`src/rtl/if_fetch_unit.sv`:
```
// if_fetch_unit: instruction-fetch stage of the 5-stage pipeline.
//
// Owns the PC, an optional direct-mapped one-word-per-line instruction cache
// and a byte-serial miss path to the memory arbiter.
//
// Build option:
//   IF_ICACHE_EN  defined   -> cache with 2^ICACHE_IDX_W lines; hits deliver
//                              one instruction per cycle, misses fill a line.
//                 undefined -> no cache storage; every instruction takes the
//                              4-byte fetch path and is delivered straight
//                              from the fourth returned byte.
//
// Ports:
//   clk, rst            clock, asynchronous active-high reset
//   stall_in[4:0]       bit0 holds PC, bit1 holds IF outputs, bits 4:2 unused
//   jump_en, jump_addr  redirect from EX (single-cycle pulse, word aligned)
//   mem_req, mem_addr   byte-read request / byte address to memory arbiter
//   mem_grant, mem_byte returned byte valid for mem_addr this cycle
//   if_pc, if_inst,     registered output into the IF/ID register
//   if_valid            (if_valid = 0 is a bubble)
//   if_stall            combinational "cannot deliver", independent of stall_in
//
// State | meaning
// ------+---------------------------------------------------------------
// IDLE  | PC ready; deliver on hit, otherwise launch a 4-byte fetch
// FETCH | byte-serial read in progress, cnt = bytes already received
module if_fetch_unit #(
  parameter logic [31:0] RESET_PC     = 32'h0000_0000,
  parameter int          ICACHE_IDX_W = 6
) (
  input  logic        clk,
  input  logic        rst,
  input  logic [4:0]  stall_in,
  input  logic        jump_en,
  input  logic [31:0] jump_addr,
  output logic        mem_req,
  output logic [31:0] mem_addr,
  input  logic        mem_grant,
  input  logic [7:0]  mem_byte,
  output logic [31:0] if_pc,
  output logic [31:0] if_inst,
  output logic        if_valid,
  output logic        if_stall
);

  localparam logic [31:0] NOP = 32'h0000_0013;

  typedef enum logic {IDLE, FETCH} state_t;

  state_t      state, state_nxt;
  logic [31:0] pc;
  logic [1:0]  cnt;
  logic [23:0] byte_buf;
  logic [31:0] fetched_word;
  logic        last_grant;
  logic        hit;
  logic [31:0] line;
  logic        unused_bits;

  // The fourth byte is taken directly from the bus, so only three are buffered.
  assign fetched_word = {mem_byte, byte_buf};
  assign last_grant   = (state == FETCH) && mem_grant && (cnt == 2'd3) && !jump_en;

`ifdef IF_ICACHE_EN
  localparam int LINES = 1 << ICACHE_IDX_W;
  localparam int TAG_W = 32 - ICACHE_IDX_W - 2;

  logic [LINES-1:0]        valid_q;
  logic [TAG_W-1:0]        tag_mem  [LINES];
  logic [31:0]             data_mem [LINES];
  logic [ICACHE_IDX_W-1:0] idx;
  logic [TAG_W-1:0]        tag;

  assign idx  = pc[ICACHE_IDX_W+1:2];
  assign tag  = pc[31:ICACHE_IDX_W+2];
  assign hit  = valid_q[idx] && (tag_mem[idx] == tag);
  assign line = data_mem[idx];

  // A redirect never flags a fresh miss; only an in-flight fetch stalls.
  assign if_stall = (state == FETCH) || (!jump_en && !hit);

  always_ff @(posedge clk or posedge rst) begin
    if (rst) begin
      valid_q <= '0;
    end else if (last_grant) begin
      valid_q[idx] <= 1'b1;
    end
  end

  // Tag/data arrays need no reset: valid_q guards every read.
  always_ff @(posedge clk) begin
    if (last_grant) begin
      tag_mem[idx]  <= tag;
      data_mem[idx] <= fetched_word;
    end
  end

  assign unused_bits = ^stall_in[4:2];
`else
  assign hit  = 1'b0;
  assign line = fetched_word;

  // Without a cache the word is delivered on the 4th grant, so IDLE is the
  // delivery cycle and never reports a stall.
  assign if_stall = (state == FETCH);

  assign unused_bits = ^{stall_in[4:2], pc[ICACHE_IDX_W+1:2], line};
`endif

  always_comb begin
    state_nxt = state;
    if (jump_en) begin
      state_nxt = IDLE;
    end else begin
      case (state)
        IDLE:  if (!hit) state_nxt = FETCH;
        FETCH: if (mem_grant && cnt == 2'd3) state_nxt = IDLE;
      endcase
    end
  end

  always_ff @(posedge clk or posedge rst) begin
    if (rst) begin
      state    <= IDLE;
      pc       <= RESET_PC;
      cnt      <= 2'd0;
      byte_buf <= 24'd0;
      mem_req  <= 1'b0;
      mem_addr <= 32'd0;
      if_pc    <= 32'd0;
      if_inst  <= NOP;
      if_valid <= 1'b0;
    end else begin
      state <= state_nxt;
      if (jump_en) begin
        // Partial bytes are simply abandoned; nothing is written to the cache.
        pc       <= jump_addr;
        cnt      <= 2'd0;
        mem_req  <= 1'b0;
        mem_addr <= jump_addr;
        if (!stall_in[1]) if_valid <= 1'b0;
      end else begin
        case (state)
          IDLE: begin
            if (hit) begin
              if (!stall_in[1]) begin
                if_inst  <= line;
                if_pc    <= pc;
                if_valid <= 1'b1;
              end
              if (!stall_in[0]) pc <= pc + 32'd4;
            end else begin
              cnt      <= 2'd0;
              mem_req  <= 1'b1;
              mem_addr <= pc;
              if (!stall_in[1]) if_valid <= 1'b0;
            end
          end
          FETCH: begin
            if (!stall_in[1]) if_valid <= 1'b0;
            if (mem_grant) begin
              cnt      <= cnt + 2'd1;
              mem_addr <= pc + {30'd0, cnt} + 32'd1;
              case (cnt)
                2'd0: byte_buf[7:0]   <= mem_byte;
                2'd1: byte_buf[15:8]  <= mem_byte;
                2'd2: byte_buf[23:16] <= mem_byte;
                default: begin
                  mem_req <= 1'b0;
`ifndef IF_ICACHE_EN
                  if (!stall_in[1]) begin
                    if_inst  <= fetched_word;
                    if_pc    <= pc;
                    if_valid <= 1'b1;
                  end
                  if (!stall_in[0]) pc <= pc + 32'd4;
`endif
                end
              endcase
            end
          end
        endcase
      end
    end
  end

endmodule

```
`config.mk`:
```
export PLATFORM = asap7
export DESIGN_NAME = if_fetch_unit
export DESIGN_NICKNAME = d
export VERILOG_FILES = /design/src/rtl/if_fetch_unit.sv
export SDC_FILE = /design/constraint.sdc
export NUM_CORES = 1
export LEC_CHECK = 0
export ABC_AREA = 1
export ABC_CLOCK_PERIOD_IN_PS = 970
export BUFFER_PORTS_ARGS = -buffer_cell BUFx3_ASAP7_75t_R
export CORE_ASPECT_RATIO = 0.9
export CORE_MARGIN = 1.5
export CORE_UTILIZATION = 46
export CORNER = BC
export CTS_CLUSTER_SIZE = 25
export DETAILED_ROUTE_END_ITERATION = 16
export GPL_ROUTABILITY_DRIVEN = 1
export PLACE_DENSITY = 0.78
export SYNTH_ARGS = -nofsm -noshare
export SYNTH_HDL_FRONTEND = slang
export SYNTH_SLANG_ARGS = --single-unit
```
`constraint.sdc`:
```
# times in ps, capacitances in fF
create_clock -name clk -period 970 [get_ports clk]
set_input_delay 242.5 -clock clk [delete_from_list [all_inputs] [get_ports clk]]
set_output_delay 242.5 -clock clk [all_outputs]
set_load 0.5 [all_outputs]
```
# After elaboration in Yosys (flattened, before gate mapping)
# Index checks and enable logic that the tools add are counted.
[op_classes]
add_sub_neg = 4
eq_ne = 10
muxes = 32
bitwise = 2
reduce_logical = 9
[op_table]
columns = ["cell", "count"]
rows = [
  ["$mux W32", 15],
  ["$pmux W32 S2", 1],
  ["$add A32 B1 Y32 const B", 1],
  ["$add A32 B2 Y32", 1],
  ["$add A32 B3 Y32 const B", 1],
  ["$reduce_and A4 Y1", 4],
  ["$mux W1", 10],
  ["$ne A3 B3 Y1 const B", 3],
  ["$ne A2 B2 Y1 const B", 4],
  ["$pmux W1 S2", 3],
  ["$reduce_and A5 Y1", 1],
  ["$eq A2 B2 Y1 const B", 2],
  ["$mux W2", 2],
  ["$pmux W2 S2", 1],
  ["$reduce_or A3 Y1", 1],
  ["$add A2 B1 Y2 const B", 1],
  ["$eq A2 B1 Y1 const B", 1],
  ["$logic_not A2 Y1", 1],
  ["$not A1 Y1", 2],
  ["$reduce_and A2 Y1", 1],
  ["$logic_and A1 B1 Y1", 1],
]
[totals]
reg_bits = 157
inputBits = 49

# Logic depth before layout (Yosys ltp)
[logic_depth]
depth_word = 6
ltp_mapped = 10
ltp_nobuf = 10

# Least setup slack after synthesis
# No wires, ideal clock.
[synth_timing]
path_kind = "in2reg"
from = "input port jump_en"
to = "register if_inst[11]"
setup_time_ps = 14.7
arrival_ps = 369.4
required_ps = 955.3
path_slack_ps = 585.9
cell_stages = 7
path_buffers = 2
cell_sequence = "BUFx3 > NOR2x1 > AND2x2 > AND2x4 > BUFx2 > NAND2x1 > OA21x2"
[synth_via]
elab_chain_len = 2
[synth_rtl]
columns = ["item", "line", "rtl"]
rows = [
  ["start, declared", "34", "input logic jump_en,"],
  ["$not A1 Y1 (no line)", "-", ""],
  ["$reduce_and A5 Y1 (no line)", "-", ""],
  ["end signal, assigned", "147", "if_inst <= line;"],
  ["end signal, assigned", "172", "if_inst <= fetched_word;"],
  ["end, declared", "41", "output logic [31:0] if_inst,"],
]
# Every way passes these cells.
# A chain may end at the register's enable or synchronous reset.

# Worst setup path in the final report
[layout_timing]
from = "input port jump_en"
to = "register if_pc[7]"
[layout_via]
elab_chain_len = 2
[layout_rtl]
columns = ["item", "line", "rtl"]
rows = [
  ["$not A1 Y1 (no line)", "-", ""],
  ["$reduce_and A5 Y1 (no line)", "-", ""],
  ["end signal, assigned", "148", "if_pc <= pc;"],
  ["end signal, assigned", "173", "if_pc <= pc;"],
  ["end, declared", "40", "output logic [31:0] if_pc,"],
]
# Every way passes these cells.

==> flow_metrics.env <==
export IMPL_path_buf_inv=2
export IMPL_ant_nets=0
export IMPL_crit_family="simple AND/OR/NAND/NOR gates"
export IMPL_vias_per_cell=6.98
export IMPL_maxCapViolCount=0
export IMPL_p_leak_nw=80.0
export IMPL_syn_area_um2=135
export IMPL_synthArstFlopShare_pct=100
export IMPL_htree_levels=4
export IMPL_nFillCells=1565
export IMPL_post_synth_num_cell_types=40
export IMPL_yosys_area_top_type="DFFASRHQNx1"
export IMPL_post_route_period_util_pct=62.6
export IMPL_antenna_cells=0
export IMPL_grt_usage_pct=9.24
export IMPL_dieArea_um2=405
export IMPL_critical_path_max_stage_delay_ps=102
export IMPL_critPathCaptureType="register"
export IMPL_p_comb_share_pct=20.4
export IMPL_critical_path_class="in2reg"
export IMPL_p_clk_share_pct=41.5
export IMPL_io_pins=148
export IMPL_ys_seq_elements=157
export IMPL_grt_max_degree=91
export IMPL_start_kind="input pin"
export IMPL_ys_top_cells_by_area="DFFASRHQNx1 44%, AO21x1 7.9%, NOR2x1 7.3%, NAND2x1 5.3%, INVx1 5.1%"
export IMPL_initial_core_util_pct=47.1
export IMPL_worstPathArrival_ps=662
export IMPL_critical_path_cell_chain="BUFx3 > NOR2x1 > AND2x2 > AND2x4 > INVx3 > NOR2x1 > AO21x1"
export IMPL_grt_pass1_vias=8678
export IMPL_synth_top_area_share_pct=44.1
export IMPL_postCtsSetupRepairBufs=0
export IMPL_cts_hold_buf=0
export IMPL_port_buffers=144
export IMPL_place_area_um2=153
export IMPL_cts_sinks=157
export IMPL_drt_iter0_drc=205
export IMPL_seq_area_frac_synth_pct=44.1
export IMPL_min_period_ps=607
export IMPL_outcome="finished, final reports clean"
export IMPL_post_synth_top_count_cell="DFFASRHQNx1"
export IMPL_seqCellArea_um2=59.5
export IMPL_hold_slack_ps=38.7
export IMPL_dieWidth_um=21.0
export IMPL_rsz0062_at_grt="no"
export IMPL_switching_share_pct=37.0
export IMPL_p_seq_share_pct=38.2
export IMPL_worst_path_most_repeated_cell="NOR2x1"
export IMPL_nNetsFinal=1311
export IMPL_synthCells=1000
export IMPL_drv_slew=0
export IMPL_root_buffer="BUFx4"
export IMPL_power_density_mw_per_mm2=3650
export IMPL_design_area_um2=160
export IMPL_yosys_warnings=1
export IMPL_timing_fmax_mhz=1650
export IMPL_hpwl_mm=2.26
export IMPL_cts_buffers=17
export IMPL_grt_overflow_total=0
export IMPL_setup_viol=0
export IMPL_switchingPower_mw=0.217
export IMPL_cts_resized=0
export IMPL_clockBufferDepth=2
export IMPL_fp_coreArea_um2=286
export IMPL_gp_congestion=0.607
export IMPL_fin_setup_tns_ps=0
export IMPL_clk_latency_ps=68
export IMPL_crit_required_ps=1025
export IMPL_path_clk_slew_ps=17
export IMPL_slew_headroom_pct=13.8
export IMPL_cts_tree="built"
export IMPL_num_rows=59
export IMPL_area_growth_syn_to_layout_pct=19.0
export IMPL_slowest_stage="NOR2x1"
export IMPL_grt_pass1_wl_mm=4.73
export IMPL_drc=0
export IMPL_wl_per_cell_um=2.21
export IMPL_multiInputGateArea_um2=63.4
export IMPL_cp_max_fo=70
export IMPL_syn_avg_cell_area_um2=0.135
export IMPL_clock_skew_ps=7.83
export IMPL_drive_above_1_share_pct=22.8
export IMPL_min_path_type="reg2reg"
export IMPL_vias=9717
export IMPL_report_final_hold_viol_count=0
export IMPL_intPower_mw=0.369
export IMPL_vdd_drop_max_mv=1.55
export IMPL_wl_mm=3.08
export IMPL_worst_slew_pin_slew_ps=276
export IMPL_ys_flop_type="DFFASRHQNx1"
export IMPL_dieHeight_um=19.2
export IMPL_synth_common_cells="157 x DFFASRHQNx1, 156 x INVx1, 122 x AO21x1"
export IMPL_dr_pass1_iters=4
final cells by class:
class	instances	area share, %
clock buffer	17	2.10
clock inverter	15	2.47
inverter	160	4.44
multi-input combinational	622	39.5
sequential	157	37.1
tap	118	2.14
tie	157	4.28
timing repair buffer	146	7.99
per-stage QoR:
| step | utilization [%] | setup WS, ps | instances | power [mW] |
|---|---|---|---|---|
| after CTS | 56.0 | 362 | 1392 | 0.588 |
| after floorplan | - | 318 | 1156 | 0.321 |
| after global routing | 56.0 | 351 | 1392 | 0.604 |
| after global placement | 53.5 | 307 | 1360 | 0.345 |
| after detailed placement | 53.5 | 300 | 1360 | 0.347 |
| final | 56.0 | 363 | 1392 | 0.586 |
cells by family after synthesis:
family,count (synthesis),share of synthesized area (%)
compound gates,274,21.1
xor+xnor,7,0.843
fa+ha+maj,1,0.151
buf+inv,220,8.83
flops,157,44.1
other cells,1,0.0324
simple gates,340,24.9
layout by cell type, fill, tap and decap left out, types with 4 or more instances in the layout:
master          n
INVx1         154
AOI21x1        43
AND2x2         20
OAI21x1        40
AOI22x1        13
NOR2x2         14
BUFx10         16
XOR2x2          5
AO21x1        122
NOR2x1        113
NAND2x1        82
CKINVDCx8       4
NAND3x1        24
DFFASRHQNx1   157
NAND2x2        10
TIEHIx1       157
OA21x2         45
AND3x1         61
CKINVDCx6p67    4
BUFx3         145
OR2x2           4
power by group through the flow:
stage | clock network (mW) | registers, mW | logic, mW
finish | 0.243 | 0.224 | 0.119
global route | 0.253 | 0.225 | 0.126
CTS | 0.245 | 0.224 | 0.119
detailed placement | 0 | 0.228 | 0.119
global placement | 0 | 0.228 | 0.118
floorplan | 0 | 0.222 | 0.0990
state kept, by name, indices dropped and copies added (netlist names):
name	count
cnt	2
if_inst	32
byte_buf	24
pc	32
if_stall	1
mem_req	1
if_valid	1
mem_addr	32
if_pc	32
final timing paths:
kind / start / to / slack (ps) / cells past startpoint
worst max-delay path: jump_en / if_pc[7] / 363 / 7
worst min-delay path: mem_addr[6] / mem_addr[6] / 39 / 1
worst max register to register: if_stall / if_pc[7] / 587 / 6
min in group asynchronous: rst / if_pc[25] / 196 / 2
max in group asynchronous: rst / pc[0] / 630 / 3
worst min register to register: mem_addr[6] / mem_addr[6] / 39 / 1
routing by layer:
metal | GRT usage, % | wire length [µm] | up-vias
M1 | - | - | 3550
M5 | 2.16 | 105 | 2
M2 | 23.2 | 1200 | 5434
M7 | 0 | 0 | -
M4 | 2.82 | 363 | 96
M6 | 0 | 0 | 2
M3 | 17.3 | 1410 | 633
worst reg2reg max path, delay by kind of cell, from the launching register on:
kind | cells | stage delay (ps)
simple gates | 4 | 230
buf+inv | 1 | 65
flops | 1 | 63
compound gates | 1 | 19
Note: power is estimated with default switching activity, not from simulation.
